--- config.mk ---
export PLATFORM = asap7
export DESIGN_NAME = axi_wr_arbiter
export DESIGN_NICKNAME = d
export VERILOG_FILES = /design/src/rtl/axi_pack.sv /design/src/rtl/axi_rr_pick.sv /design/src/rtl/axi_wr_arbiter.sv
export SDC_FILE = /design/constraint.sdc
export NUM_CORES = 1
export LEC_CHECK = 0
export BUFFER_PORTS_ARGS = -buffer_cell BUFx2_ASAP7_75t_R
export CORE_ASPECT_RATIO = 1.75
export CORE_MARGIN = 1
export CORE_UTILIZATION = 28
export CORNER = TC
export CTS_CLUSTER_DIAMETER = 30
export DETAILED_ROUTE_END_ITERATION = 10
export GPL_TIMING_DRIVEN = 1
export MAX_ROUTING_LAYER = M5
export PLACE_DENSITY = 0.61
export SLEW_MARGIN = 20
export SYNTH_ARGS = -nofsm -noshare
export SYNTH_HDL_FRONTEND = slang
export SYNTH_SLANG_ARGS = --single-unit
--- constraint.sdc ---
# times in ps, capacitances in fF
create_clock -name aclk -period 240 [get_ports aclk]
set_input_delay 0 -clock aclk [delete_from_list [all_inputs] [get_ports aclk]]
set_output_delay 0 -clock aclk [all_outputs]
set_load 2 [all_outputs]
--- src/rtl/axi_pack.sv ---
// Shared AXI4 field types and the write-arbiter state encoding.
package axi_pack;

    localparam int LEN_W   = 8;
    localparam int SIZE_W  = 3;
    localparam int BURST_W = 2;
    localparam int RESP_W  = 2;

    typedef logic [LEN_W-1:0]   len_type;
    typedef logic [SIZE_W-1:0]  size_type;
    typedef logic [BURST_W-1:0] burst_type;
    typedef logic [RESP_W-1:0]  resp_type;

    typedef enum logic [1:0] {
        IDLE = 2'd0,
        ADDR = 2'd1,
        DATA = 2'd2,
        RESP = 2'd3
    } wr_arb_state_t;

endpackage

--- src/rtl/axi_rr_pick.sv ---
// Combinational rotating-priority picker: the first requester at or after ptr wins.
module axi_rr_pick #(
    parameter int N = 4
) (
    input  logic [N-1:0]         req,
    input  logic [$clog2(N)-1:0] ptr,
    output logic [$clog2(N)-1:0] winner,
    output logic                 any_req
);

    localparam int IDX_W = $clog2(N);

    int               idx;
    logic [IDX_W-1:0] cand;

    always_comb begin
        winner  = '0;
        any_req = 1'b0;
        idx     = 0;
        cand    = '0;
        for (int i = 0; i < N; i++) begin
            idx = int'(ptr) + i;
            if (idx >= N) idx = idx - N;
            cand = IDX_W'(idx);
            if (!any_req && req[cand]) begin
                any_req = 1'b1;
                winner  = cand;
            end
        end
    end

endmodule

--- src/rtl/axi_wr_arbiter.sv ---
// Round-robin arbiter sharing one AXI4 write path (AW, W, B) among NUM_MASTERS requesters.
// One transaction is routed end-to-end before the next grant; no buffering on any channel.
//
// state | meaning
// IDLE  | no owner; arbitrate among s_awvalid starting at rr_ptr
// ADDR  | owner's AW passed through to the slave
// DATA  | owner's W burst passed through; beat_cnt counts down from awlen
// RESP  | slave B routed to the owner; rr_ptr rotates on handshake
module axi_wr_arbiter
    import axi_pack::*;
#(
    parameter int NUM_MASTERS = 4,
    parameter int ADDR_W      = 32,
    parameter int DATA_W      = 32,
    parameter int ID_W        = 4
) (
    input  logic                                aclk,
    input  logic                                aresetn,
    input  logic [NUM_MASTERS-1:0]              s_awvalid,
    output logic [NUM_MASTERS-1:0]              s_awready,
    input  logic [NUM_MASTERS*ADDR_W-1:0]       s_awaddr,
    input  logic [NUM_MASTERS*ID_W-1:0]         s_awid,
    input  logic [NUM_MASTERS*LEN_W-1:0]        s_awlen,
    input  logic [NUM_MASTERS*SIZE_W-1:0]       s_awsize,
    input  logic [NUM_MASTERS*BURST_W-1:0]      s_awburst,
    input  logic [NUM_MASTERS-1:0]              s_wvalid,
    output logic [NUM_MASTERS-1:0]              s_wready,
    input  logic [NUM_MASTERS*DATA_W-1:0]       s_wdata,
    input  logic [NUM_MASTERS*(DATA_W/8)-1:0]   s_wstrb,
    input  logic [NUM_MASTERS-1:0]              s_wlast,
    output logic [NUM_MASTERS-1:0]              s_bvalid,
    input  logic [NUM_MASTERS-1:0]              s_bready,
    output logic [RESP_W-1:0]                   s_bresp,
    output logic [ID_W-1:0]                     s_bid,
    output logic                                m_awvalid,
    input  logic                                m_awready,
    output logic [ADDR_W-1:0]                   m_awaddr,
    output logic [ID_W-1:0]                     m_awid,
    output logic [LEN_W-1:0]                    m_awlen,
    output logic [SIZE_W-1:0]                   m_awsize,
    output logic [BURST_W-1:0]                  m_awburst,
    output logic                                m_wvalid,
    input  logic                                m_wready,
    output logic [DATA_W-1:0]                   m_wdata,
    output logic [DATA_W/8-1:0]                 m_wstrb,
    output logic                                m_wlast,
    input  logic                                m_bvalid,
    output logic                                m_bready,
    input  logic [RESP_W-1:0]                   m_bresp,
    input  logic [ID_W-1:0]                     m_bid,
    output logic [$clog2(NUM_MASTERS)-1:0]      grant,
    output logic                                busy,
    output logic                                err_wlast
);

    localparam int IDX_W  = $clog2(NUM_MASTERS);
    localparam int STRB_W = DATA_W / 8;

    logic [ADDR_W-1:0]  aw_addr  [NUM_MASTERS];
    logic [ID_W-1:0]    aw_id    [NUM_MASTERS];
    len_type            aw_len   [NUM_MASTERS];
    size_type           aw_size  [NUM_MASTERS];
    burst_type          aw_burst [NUM_MASTERS];
    logic [DATA_W-1:0]  w_data   [NUM_MASTERS];
    logic [STRB_W-1:0]  w_strb   [NUM_MASTERS];

    for (genvar i = 0; i < NUM_MASTERS; i++) begin : g_unpack
        assign aw_addr[i]  = s_awaddr[i*ADDR_W +: ADDR_W];
        assign aw_id[i]    = s_awid[i*ID_W +: ID_W];
        assign aw_len[i]   = s_awlen[i*LEN_W +: LEN_W];
        assign aw_size[i]  = s_awsize[i*SIZE_W +: SIZE_W];
        assign aw_burst[i] = s_awburst[i*BURST_W +: BURST_W];
        assign w_data[i]   = s_wdata[i*DATA_W +: DATA_W];
        assign w_strb[i]   = s_wstrb[i*STRB_W +: STRB_W];
    end

    wr_arb_state_t    state, state_nxt;
    logic [IDX_W-1:0] rr_ptr;
    logic [IDX_W-1:0] winner;
    logic             any_req;
    len_type          beat_cnt;
    logic             last_beat;
    logic             aw_hs, w_hs, b_hs;

    axi_rr_pick #(.N(NUM_MASTERS)) u_pick (
        .req     (s_awvalid),
        .ptr     (rr_ptr),
        .winner  (winner),
        .any_req (any_req)
    );

    // Payload follows the owner unconditionally; only the handshakes are state-gated.
    assign m_awaddr  = aw_addr[grant];
    assign m_awid    = aw_id[grant];
    assign m_awlen   = aw_len[grant];
    assign m_awsize  = aw_size[grant];
    assign m_awburst = aw_burst[grant];
    assign m_wdata   = w_data[grant];
    assign m_wstrb   = w_strb[grant];
    assign s_bresp   = m_bresp;
    assign s_bid     = m_bid;

    assign last_beat = (beat_cnt == '0);
    assign m_wlast   = (state == DATA) && last_beat;
    assign busy      = (state != IDLE);

    always_comb begin
        state_nxt = state;
        s_awready = '0;
        s_wready  = '0;
        s_bvalid  = '0;
        m_awvalid = 1'b0;
        m_wvalid  = 1'b0;
        m_bready  = 1'b0;
        aw_hs     = 1'b0;
        w_hs      = 1'b0;
        b_hs      = 1'b0;
        err_wlast = 1'b0;
        unique case (state)
            IDLE: begin
                if (any_req) state_nxt = ADDR;
            end
            ADDR: begin
                m_awvalid        = s_awvalid[grant];
                s_awready[grant] = m_awready;
                aw_hs            = s_awvalid[grant] && m_awready;
                if (aw_hs) state_nxt = DATA;
            end
            DATA: begin
                m_wvalid        = s_wvalid[grant];
                s_wready[grant] = m_wready;
                w_hs            = s_wvalid[grant] && m_wready;
                if (w_hs) begin
                    // awlen governs the burst; a wrong s_wlast is only reported
                    err_wlast = (s_wlast[grant] != last_beat);
                    if (last_beat) state_nxt = RESP;
                end
            end
            RESP: begin
                s_bvalid[grant] = m_bvalid;
                m_bready        = s_bready[grant];
                b_hs            = m_bvalid && s_bready[grant];
                if (b_hs) state_nxt = IDLE;
            end
            default: state_nxt = IDLE;
        endcase
    end

    always_ff @(posedge aclk or negedge aresetn) begin
        if (!aresetn) begin
            state    <= IDLE;
            grant    <= '0;
            rr_ptr   <= '0;
            beat_cnt <= '0;
        end else begin
            state <= state_nxt;
            if (state == IDLE && any_req) grant <= winner;
            if (aw_hs) beat_cnt <= aw_len[grant];
            else if (w_hs && !last_beat) beat_cnt <= beat_cnt - LEN_W'(1);
            if (b_hs) rr_ptr <= (grant == IDX_W'(NUM_MASTERS - 1)) ? '0 : grant + IDX_W'(1);
        end
    end

endmodule
# After elaboration in Yosys (flattened, before gate mapping)
# Cells that the tools add are included.
totals:
  in_bits: 367
  n_memories: 0
  rom_bits: 0
  ff_bits: 14
  latch_bits: 0
  ramBits: 0
op_classes:
  div: 0
  mux: 71
  n_bitwise: 4
  n_mul: 0
  n_shift: 0
  reduce_logical: 19
  n_lt_le_gt_ge: 11
  addsub: 9
  n_eq_ne: 10
ops:
  columns: ["cell", "count"]
  rows:
  - ["32-bit binary-select mux with 2-bit select", 2]
  - ["32-bit two-way mux", 4]
  - ["2-bit two-way mux", 16]
  - ["8-bit two-way mux", 4]
  - ["4-bit two-way mux", 7]
  - ["1-bit two-way mux", 21]
  - ["1-bit binary-select mux with 2-bit select", 8]
  - ["4-bit binary-select mux with 2-bit select", 2]
  - ["8-bit binary-select mux with 2-bit select", 1]
  - ["2-bit by 3-bit < comparator with 1-bit output (second input constant)", 5]
  - ["4-bit bitwise AND", 3]
  - ["3-bit >= comparator (second input constant)", 4]
  - ["1-bit logical AND", 10]
  - ["8-bit logical NOT", 1]
  - ["2-bit inequality test (second input constant)", 4]
  - ["2-bit one-hot mux with 4 select lines", 1]
  - ["2-bit by 1-bit subtractor with 2-bit output (second input constant)", 4]
  - ["8-bit by 1-bit subtractor with 8-bit output (second input constant)", 1]
  - ["2-bit by 2-bit adder with 3-bit output (second input constant)", 2]
  - ["3-bit binary-select mux with 2-bit select", 1]
  - ["2-bit equality test (second input constant)", 3]
  - ["3-bit two-way mux", 2]
  - ["5-bit AND reduction", 1]
  - ["2-bit binary-select mux with 2-bit select", 1]
  - ["other kinds (12)", 16]

# Longest topological paths before layout
# Gate-level depths: netlist of run 1.
depth:
  word_depth: 16
  ltp_mapped: 8
  mapped_depth_nobuf: 5

# Modules after synthesis
# From an unflattened synthesis of run 1, not the netlist that was laid out.
hier_totals:
  hier_cells: 751
  area_unflattened_um2: 71.355
by_module_without_submodules:
  columns: ["mod", "seq_area_each_um2", "n_inst", "cells_per_inst", "area_per_inst_um2"]
  rows:
  - ["axi_wr_arbiter", 5.307, 1, 736, 69.969]
  - ["axi_rr_pick", 0.000, 1, 15, 1.385]

# Worst setup path after synthesis of run 1
# Ideal clock, no wire load.
synth_timing:
  path_type: "reg-to-reg"
  startpoint: "register grant[1]"
  endpoint: "register beat_cnt[3]"
  path_slack_ps: -28.5
  setup_time_ps: 27.8
  stages_incl_launch_ff: 7
  required_time_ps: 212.2
  arrival_ps: 240.7
  cell_sequence: "DFFASRHQNx1 > INVx1 > BUFx2 > AOI211x1 > OR3x1 > OA21x2 > OAI22x1"
synth_via:
  elab_chain_cells: 6
  elab_cells_between_ends: 15
  classes_between: "mux (10); bitwise (1); reduce/logical (4)"
synth_lines:
  columns: ["element", "line_no", "rtl"]
  rows:
  - ["start: declaration", "axi_wr_arbiter.sv:51", "output logic [$clog2(NUM_MASTERS)-1:0] grant,"]
  - ["start signal: assignment", "axi_wr_arbiter.sv:157", "if (state == IDLE && any_req) grant <= winner;"]
  - ["1-bit binary-select mux with 2-bit select", "axi_wr_arbiter.sv:132", "w_hs = s_wvalid[grant] && m_wready;"]
  - ["1-bit two-way mux (not written as such)", "axi_wr_arbiter.sv:132", null]
  - ["1-bit logical AND", "axi_wr_arbiter.sv:132", null]
  - ["1-bit two-way mux", "axi_wr_arbiter.sv:119", "unique case (state)"]
  - ["1-bit logical AND", "axi_wr_arbiter.sv:159", "else if (w_hs && !last_beat) beat_cnt <= beat_cnt - LEN_W'(1);"]
  - ["2-bit nonzero test (no source line)", null, null]
  - ["end signal: assignment", "axi_wr_arbiter.sv:158", "if (aw_hs) beat_cnt <= aw_len[grant];"]
  - ["end signal: assignment", "axi_wr_arbiter.sv:159", null]
  - ["end: declaration", "axi_wr_arbiter.sv:81", "len_type beat_cnt;"]
# Parallel ways exist; a longest one is shown, timed or not. The select of a mux whose other input is x is not followed.
# A chain may end at the register's enable or synchronous reset.

# Worst setup path after layout of run 1
layout_timing:
  startpoint: "register grant[0]"
  endpoint: "output m_awburst[1]"
layout_via:
  elab_chain_cells: 4
layout_lines:
  columns: ["element", "line_no", "rtl"]
  rows:
  - ["2-bit NOT with 3-bit output (not written as such)", "axi_wr_arbiter.sv:97", "assign m_awburst = aw_burst[grant];"]
  - ["2-bit binary-select mux with 2-bit select", "axi_wr_arbiter.sv:97", null]
  - ["2-bit two-way mux (not written as such) (2 in series)", "axi_wr_arbiter.sv:97", null]
  - ["end: declaration", "axi_wr_arbiter.sv:41", "output logic [BURST_W-1:0] m_awburst,"]
# No other way between the ends. The select of a mux whose other input is x is not followed.

==> results of run 1 <==
layout make-up:
type | count | area (um^2)
sequential | 14 | 5.31
multi-input combinational | 621 | 59.0
inverter | 40 | 1.87
timing repair buffer | 552 | 47.2
fill | 1441 | 131
tap | 154 | 4.49
clock buffer | 4 | 0.481
tie | 14 | 0.612
power breakdown:
group	internal (uW)	switching [uW]	total, uW
logic	1850	1340	3200
clock network	36.4	25.0	61.5
registers	118	27.3	146
path summary, 6_finish.rpt:
path                                start      endpoint  cells past startpoint
worst min-delay path              aresetn      state[0]                      4
min in group aclk                m_bid[1]      s_bid[1]                      0
worst min register to register  rr_ptr[1]     rr_ptr[1]                      1
max in group asynchronous         aresetn   beat_cnt[5]                      4
worst max-delay path             grant[0]  m_awburst[1]                      7
worst max register to register   grant[0]   beat_cnt[3]                      9
routing by layer:
metal	global-route usage [%]	vias up	wire length [um]
M7	-	-	0
M6	-	0	0
M5	5.60	0	306
M4	3.99	284	403
M3	22.3	755	1490
M2	22.2	4369	1060
M1	-	3501	-
stage by stage:
step	hold WS, ps	util [%]	worst slack [ps]	instances	area [um^2]
2_1_floorplan	-21.2	-	-14.7	761	72.1
6_report	-1.58	47.5	-71.3	1399	119
4_1_cts	0.0472	45.7	-68.9	1390	115
3_3_place_gp	0.0472	44.8	-27.3	1376	112
3_5_place_dp	0.0472	44.8	-25.1	1376	112
5_1_grt	0.0707	47.5	-77.1	1399	119
state kept, by name, indices dropped and copies added, names as in the netlist:
register  cells
beat_cnt      8
grant         2
rr_ptr        2
state         2
worst max-delay path: stages (launching register included):
cell and delay [ps]:
DFFASRHQNx1 64, BUFx6f 29, INVx6 15, BUFx24 30, AO21x1 36, OR2x2 22, OA21x2 17, BUFx2 22
kinds of logic after synthesis:
| group | count (synthesis) | synth area share, % |
|---|---|---|
| AND/OR/NAND/NOR | 322 | 40.0 |
| other | 1 | 0.0612 |
| XOR/XNOR | 1 | 0.225 |
| buffers and inverters | 112 | 10.6 |
| AO/OA/AOI/OAI | 298 | 41.6 |
| flip-flops | 14 | 7.43 |
placed cells by master, fill, tap and decap left out, drive strengths merged:
| cell | instances |
|---|---|
| NAND3 | 1 |
| OR3 | 10 |
| OA22 | 3 |
| AOI211 | 3 |
| TIEHI | 14 |
| OAI22 | 1 |
| NAND2 | 28 |
| OR4 | 2 |
| AND4 | 6 |
| NOR3 | 1 |
| OAI21 | 6 |
| DFFASRHQN | 14 |
| INV | 40 |
| AND2 | 167 |
| AO31 | 3 |
| XNOR2 | 1 |
| OA31 | 1 |
| AO221 | 2 |
| OR2 | 79 |
| AO21 | 167 |
| BUF | 556 |
| AOI21 | 1 |
| OA21 | 84 |
| AO211 | 2 |
| AO22 | 1 |
| OR5 | 2 |
| OA211 | 21 |
| NOR2 | 11 |
| AO32 | 2 |
| AND3 | 15 |
| AOI22 | 1 |
timing repair:
item	in CTS	in global routing
gates resized for setup	20	90
pin swaps	25	33
setup buffers	4	4
hold buffers	4	0
gates cloned	2	7
endpoints found under the setup margin	115	116
endpoints found under the hold margin	15	0
==> metrics.csv, run 1 <==
stage;metric;value;unit
critical_path;path_max_fanout;41;
yosys;netlist_area;71.4;um^2
floorplanning;die_area;325;um^2
critical_path;reg2reg_slack;-43;ps
cts;cts_tree;done;
grt;grt_overflow;0;
yosys;yosys_warnings;1;
power;power;3400;uW
sta;period_minus_slack;311;ps
sta;grt_setup_unrepaired;true;
outcome;status;complete, but fails checks;
critical_path;worstPathArrival;311;ps
drt;vias_per_cell;6.37;
sta;fin_crit_sh;130;%
grt;grt.total_usage;14.4;%
cts;clkTransAtPathRegs;20;ps
yosys;synthCells;748;
sta;fin_tns_setup;-6099;ps
critical_path;path_class;register to output port;
critical_path;worstSetupEndpointType;output port;
sta;slew_headroom;75.9;%
drt;drtIter0Drc;124;
yosys;synth_top_area_cell;AND2x2;
grt;grt_pass1_vias;8468;
floorplanning;initial_core_util;28.5;%
job;cap_violations;0;
sta;worstMarginPinSlew;77.0;ps
grt;grt_pass1_wl;4590;um
drt;drcViolationCount;0;
power;ir_worst_vdd;6390;uV
floorplanning;core-area;250;um^2
yosys;syn_avg_cell_area;0.0955;um^2
drt;wire_per_inst;2.33;um
sta;worst_slack;-71.3;ps
yosys;yosysSeqAreaShare;7.43;%
sta;skew;2.23;ps
cts;clock_sinks;14;
yosys;ys_seq_elements;14;
drt;ant_nets;0;
cts;clkLatencyLatePin;50;ps
power;power.density;28600;nW/um^2
drt;firstDrtPassIters;4;
critical_path;crit_path_start_kind;register;
drt;wl;3260;um
cells_and_area;fin_nets;1613;
yosys;async_flop_share;100;%
sta;fmax;3.21;GHz
drt;via_count;8909;
yosys;synth_top_area_share;20.5;%
grt;grt_max_degree;83;
yosys;ys_types;37;
cells_and_area;area_growth;66.6;%
cts;clock_path_buffers;2;
power;leakagePower;0.112;uW
placed_design;post-dp-hpwl;2670;um
yosys;synth_flop_cell;DFFASRHQNx1;
floorplanning;io_pins;478;
yosys;synthTopCellsByArea;AND2x2, AO21x1, OA21x2, OR2x2, DFFASRHQNx1;
hold_path;hp-class;primary input to asynchronous set/reset pin;
cells_and_area;drive_above_1_share;74.5;%
sta;drv_slew;0;
cts;htreeDepth;1;
floorplanning;fp-row-count;77;
placed_design;gp_congestion;0.665;
sta;whs;-1.58;ps
yosys;synthTopCellsByCount;AND2x2, AO21x1, OA21x2, OR2x2, BUFx2;
outcome;violations;negative hold slack, negative setup slack;
cells_and_area;antenna_cells;0;
sta;setup_viol_count_final;115;
critical_path;required;240;ps
floorplanning;die_x;14.1;um
cts;numCtsBuffers;3;
floorplanning;die_y;23.1;um
cts;cts-root-buf;BUFx4;
placed_design;portBuffers;465;
sta;finalHoldViolations;14;
(Power assumes the default switching activity.)
==> inputs of run 2 (changes only) <==
--- a/config.mk
+++ b/config.mk
@@ -15,6 +15,7 @@
 export GPL_TIMING_DRIVEN = 1
 export MAX_ROUTING_LAYER = M5
 export PLACE_DENSITY = 0.61
+export SKIP_CTS_REPAIR_TIMING = 1
 export SLEW_MARGIN = 20
 export SYNTH_ARGS = -nofsm -noshare
 export SYNTH_HDL_FRONTEND = slang
==> metrics.csv, run 2 (synthesis results as in run 1) <==
stage;metric;value;unit
critical_path;path_max_fanout;14;
cells_and_area;largest-register;beat_cnt;
cells_and_area;fin_util;46.4;%
drt;via_count;8835;
drt;firstDrtPassIters;4;
critical_path;crit_chain;BUFx6f, BUFx6f, BUFx4f, AND2x2, AO21x1, OR2x2, OA21x2, BUFx2;
sta;period_minus_slack;313;ps
drt;vias_per_cell;6.33;
grt;grt_max_degree;83;
outcome;status;complete, but fails checks;
sta;fin_crit_sh;130;%
sta;drv_slew;0;
cells_and_area;seqCellArea;5.31;um^2
critical_path;r2r_end;beat_cnt[3];
floorplanning;die_area;325;um^2
power;leakagePower;0.108;uW
critical_path;path_class;register to output port;
power;power.density;27800;nW/um^2
floorplanning;io_pins;478;
placed_design;portBuffers;465;
cts;clock_sinks;14;
cells_and_area;nFillCells;1462;
placed_design;gp_congestion;0.665;
cts;clkTransAtPathRegs;19;ps
grt;grt_pass1_wl;4540;um
cts;clock_path_buffers;2;
drt;wl_m2;1030;um
critical_path;critical-path-top-delay-family;buffers and inverters;
drt;wl_m3;1430;um
critical_path;required;240;ps
cells_and_area;multiInputGateArea;58.7;um^2
critical_path;crit_path_start_kind;register;
placed_design;post-dp-hpwl;2670;um
critical_path;worstPathArrival;313;ps
cts;numCtsBuffers;3;
cells_and_area;layout_commonest_cell;BUFx2;
critical_path;cp_num_buf_inv;4;
drt;dr_wl_m4;398;um
drt;drtIter0Drc;128;
drt;wl;3170;um
sta;fmax;3.19;GHz
drt;wire_per_inst;2.27;um
sta;grt_setup_unrepaired;true;
power;ir_worst_vdd;6700;uV
grt;grt.total_usage;14.3;%
cts;cts-root-buf;BUFx4;
critical_path;worstReg2RegStart;grant[0];
sta;finalHoldViolations;6;
cells_and_area;drive_above_1_share;74.4;%
critical_path;slowest_delay;67;ps
placed_design;dp_cells;1376;
floorplanning;fp-row-count;77;
grt;grt_overflow;0;
outcome;violations;negative hold slack, negative setup slack;
critical_path;path_common_cell;BUFx6f;
cells_and_area;fin_nets;1609;
cells_and_area;largest_reg_flops;8;
critical_path;crit_path_top_delay_cell;DFFASRHQNx1;
cells_and_area;final_cell_mix;BUFx2, AO21x1, AND2x2;
floorplanning;core-area;250;um^2
hold_path;hp-class;primary input to asynchronous set/reset pin;
sta;worstMarginPinSlew;73.6;ps
job;cap_violations;0;
sta;setup_viol_count_final;114;
critical_path;reg2reg_slack;-48;ps
cells_and_area;area_growth;62.7;%
floorplanning;initial_core_util;28.5;%
cells_and_area;antenna_cells;0;
critical_path;r2r_cells;9;
sta;slew_headroom;77.0;%
floorplanning;die_x;14.1;um
drt;drcViolationCount;0;
sta;whs;-1.30;ps
drt;highest_layer;M5;
cts;clkLatencyLatePin;50;ps
grt;grt_pass1_vias;8398;
cts;cts_tree;done;
floorplanning;die_y;23.1;um
sta;worst_slack;-73.2;ps
drt;ant_nets;0;
cts;htreeDepth;1;
cells_and_area;stdcell_count;1395;
critical_path;worstSetupEndpointType;output port;
sta;skew;2.17;ps
[run 2: cell types whose count changed in the layout (fill, tap and decap cells not counted), sizes merged]
cell | previous run | this run
BUF | 556 | 552
[run 2: how the worst max path moves through the flow]
stage	from	end	slack, ps	cells after the start
2_1_floorplan	grant[0]	beat_cnt[5]	-15	6
3_3_place_gp	grant[0]	beat_cnt[6]	-27	7
3_5_place_dp	grant[1]	beat_cnt[3]	-25	5
4_1_cts	grant[0]	m_awsize[1]	-82	8
5_1_grt	grant[0]	m_awaddr[21]	-80	8
6_report	grant[0]	m_awaddr[21]	-73	8
[run 2: layout make-up]
class                      count  area share, %
multi-input combinational    621           50.5
timing repair buffer         548           38.5
sequential                    14           4.57
tap                          154           3.86
inverter                      40           1.61
tie                           14          0.527
clock buffer                   4          0.414
[run 2: worst min-delay path, cell delays in order]
cell and delay [ps]:
BUFx2 13, BUFx2 16, BUFx2 16, BUFx2 38
[run 2: report_power, final]
group	leakage [uW]	switching [uW]	internal, uW
combinational	0.105	1300	1730
clock	0.000597	24.6	36.4
sequential	0.00251	27.5	118
[run 2: through the flow]
step	total power (uW)	setup TNS, ps	instance area [um^2]	hold WS (ps)	setup WS, ps
floorplan	2210	-92.1	72.1	-21.2	-14.7
global placement	3000	-1168	112	0.0472	-27.3
detailed placement	3010	-1337	112	0.0472	-25.1
CTS	3070	-6667	113	-47.5	-82.3
global route	3370	-7491	116	0.0707	-80.4
finish	3230	-6544	116	-1.30	-73.2
[run 2: per-layer routing]
layer,global-route usage [%],up-vias
M7,-,-
M6,-,0
M5,5.70,0
M4,4.01,286
M3,22.0,747
M2,21.9,4309
M1,-,3493
==> inputs of run 3 (changes only) <==
--- a/config.mk
+++ b/config.mk
@@ -19,4 +19,6 @@
 export SLEW_MARGIN = 20
 export SYNTH_ARGS = -nofsm -noshare
 export SYNTH_HDL_FRONTEND = slang
+export SYNTH_HIERARCHICAL = 1
+export SYNTH_MINIMUM_KEEP_SIZE = 0
 export SYNTH_SLANG_ARGS = --single-unit
==> metrics.csv, run 3 <==
stage;metric;value;unit
outcome;status;complete, but fails checks;
outcome;violations;negative setup slack;
floorplanning;io_pins;478;
power;ir_worst_vdd;5940;uV
cells_and_area;fin_nets;1658;
cts;cts_tree;done;
cts;cts-root-buf;BUFx4;
drt;wl;3420;um
power;power_switching;1500;uW
drt;firstDrtPassIters;4;
grt;m2_usage;22.1;%
power;leakagePower;0.126;uW
power;power_frac_clock;1.6;%
floorplanning;initial_core_util;28.6;%
floorplanning;die_area;325;um^2
sta;slew_headroom;70.3;%
sta;setup_viol_count_final;114;
critical_path;path_max_fanout;38;
grt;m3_usage;20.7;%
cts;clkTransAtPathRegs;21;ps
drt;drcViolationCount;0;
critical_path;critical_path_cell_count;7;
critical_path;slowest_delay;74;ps
sta;fmax;3.15;GHz
yosys;synthCells;751;
grt;grt_max_degree;59;
cells_and_area;area_growth;80.3;%
cells_and_area;final_cell_mix;BUFx2, AO21x1, AND2x2;
yosys;async_flop_share;100;%
placed_design;post-dp-hpwl;2680;um
critical_path;worstSetupEndpointType;output port;
floorplanning;die_x;14.1;um
critical_path;critical-path-top-delay-family;buffers and inverters;
critical_path;worstPathArrival;317;ps
placed_design;gp_congestion;0.659;
grt;grt_overflow;0;
grt;grt_pass1_vias;8138;
power;power;3810;uW
cells_and_area;largest-register;beat_cnt;
cts;clock_path_buffers;2;
yosys;yosysMostFrequentCell;AND2x2;
yosys;yosysSeqAreaShare;7.44;%
critical_path;path_class;register to output port;
cts;clock_sinks;14;
yosys;syn_avg_cell_area;0.0950;um^2
yosys;synth_top_area_cell;AND2x2;
floorplanning;die_y;23.1;um
yosys;netlist_area;71.4;um^2
cells_and_area;nFillCells;1382;
critical_path;crit_chain;BUFx6f, BUFx12f, AND2x2, AO21x1, OR2x2, OA21x2, BUFx2;
drt;wire_per_inst;2.37;um
critical_path;required;240;ps
yosys;yosys_warnings;33;
critical_path;cp_num_buf_inv;3;
grt;grt.total_usage;14.2;%
sta;fin_crit_sh;132;%
placed_design;portBuffers;465;
floorplanning;core-area;249;um^2
sta;drv_slew;0;
hold_path;hp-start;m_bresp[0];
yosys;ys_seq_elements;14;
critical_path;crit_path_start_kind;register;
power;pwr-share-seq;3.6;%
cells_and_area;layout_commonest_cell;BUFx2;
cts;htreeDepth;1;
yosys;synth_top_area_share;20.8;%
hold_path;min_to;s_bresp[0];
hold_path;whs_path_depth;0;
cts;clkLatencyLatePin;51;ps
sta;grt_setup_unrepaired;true;
grt;grt_pass1_wl;4490;um
sta;finalHoldViolations;0;
critical_path;reg2reg_slack;-67;ps
cells_and_area;largest_reg_flops;8;
sta;skew;3.17;ps
cells_and_area;drive_above_1_share;75.8;%
drt;vias_per_cell;6.36;
cts;numCtsBuffers;3;
grt;grt_util_m4;4.17;%
power;internal_power;2310;uW
power;power.density;29600;nW/um^2
sta;period_minus_slack;317;ps
yosys;synthTopCellsByCount;AND2x2, AO21x1, OA21x2, OR2x2, BUFx2;
sta;worstMarginPinSlew;95.1;ps
yosys;synthTopCellsByArea;AND2x2, AO21x1, OA21x2, OR2x2, DFFASRHQNx1;
critical_path;worstReg2RegStart;grant[0];
critical_path;crit_path_top_delay_cell;DFFASRHQNx1;
yosys;ys_types;31;
grt;grt.busiest_layer;M2;
sta;worst_slack;-77.1;ps
yosys;synth_flop_cell;DFFASRHQNx1;
critical_path;r2r_end;beat_cnt[5];
drt;via_count;9182;
critical_path;r2r_cells;8;
power;power_frac_comb;94.7;%
drt;ant_nets;0;
drt;drtIter0Drc;161;
sta;whs;0.0412;ps
job;cap_violations;0;
cells_and_area;antenna_cells;0;
power;swShare;39.3;%
hold_path;hp-class;primary input to output port;
floorplanning;fp-row-count;77;
run 3: per-stage QoR:
| stage | util, % | instance area [um^2] | TNS (ps) | worst slack, ps | std cells |
|---|---|---|---|---|---|
| detailed placement | 44.6 | 111 | -3357 | -51.0 | 1374 |
| floorplan | - | 72.0 | -1709 | -44.0 | 764 |
| global route | 51.6 | 129 | -8084 | -83.3 | 1444 |
| CTS | 44.8 | 112 | -8866 | -103 | 1378 |
| global placement | 44.6 | 111 | -3152 | -45.9 | 1374 |
| finish | 51.6 | 129 | -7268 | -77.1 | 1444 |
run 3: how the worst max path moves through the flow:
stage | endpoint | startpoint | slack (ps)
after floorplan | beat_cnt[4] | grant[0] | -44
after global placement | beat_cnt[5] | grant[0] | -46
after detailed placement | beat_cnt[4] | grant[0] | -51
after CTS | m_awburst[1] | grant[0] | -103
after global routing | m_awlen[7] | grant[0] | -83
final | m_wdata[22] | grant[0] | -77
run 3: cell families (layout without fill, tap and decap cells):
| family | Yosys count | after routing | share of synthesized area [%] |
|---|---|---|---|
| other cells | 1 | 14 | 0.0613 |
| xor+xnor | 5 | 5 | 1.12 |
| flops | 14 | 14 | 7.44 |
| compound gates | 288 | 288 | 39.6 |
| simple gates | 335 | 335 | 41.4 |
| buf+inv | 108 | 634 | 10.3 |
run 3: final cells by class:
class | count | area (um^2) | share of cell area, %
Timing Repair Buffer | 596 | 55.1 | 42.9
Tap cell | 154 | 4.49 | 3.49
Tie cell | 14 | 0.612 | 0.476
Sequential cell | 14 | 5.31 | 4.13
Multi-Input combinational cell | 628 | 61.0 | 47.4
Clock buffer | 4 | 0.481 | 0.374
Inverter | 34 | 1.63 | 1.27
run 3: routing by layer:
layer  wire, um  up-vias
M1            -     3583
M2         1080     4559
M3         1560      751
M4          416      289
M5          361        0
M6            0        0
M7            0        -
run 3: power groups by stage:
| stage | combinational (uW) | clock, uW | sequential (uW) |
|---|---|---|---|
| floorplan | 2020 | 0 | 143 |
| global placement | 2770 | 0 | 139 |
| detailed placement | 2780 | 0 | 140 |
| CTS | 2790 | 62.3 | 138 |
| global route | 3730 | 64.9 | 141 |
| finish | 3610 | 62.5 | 139 |
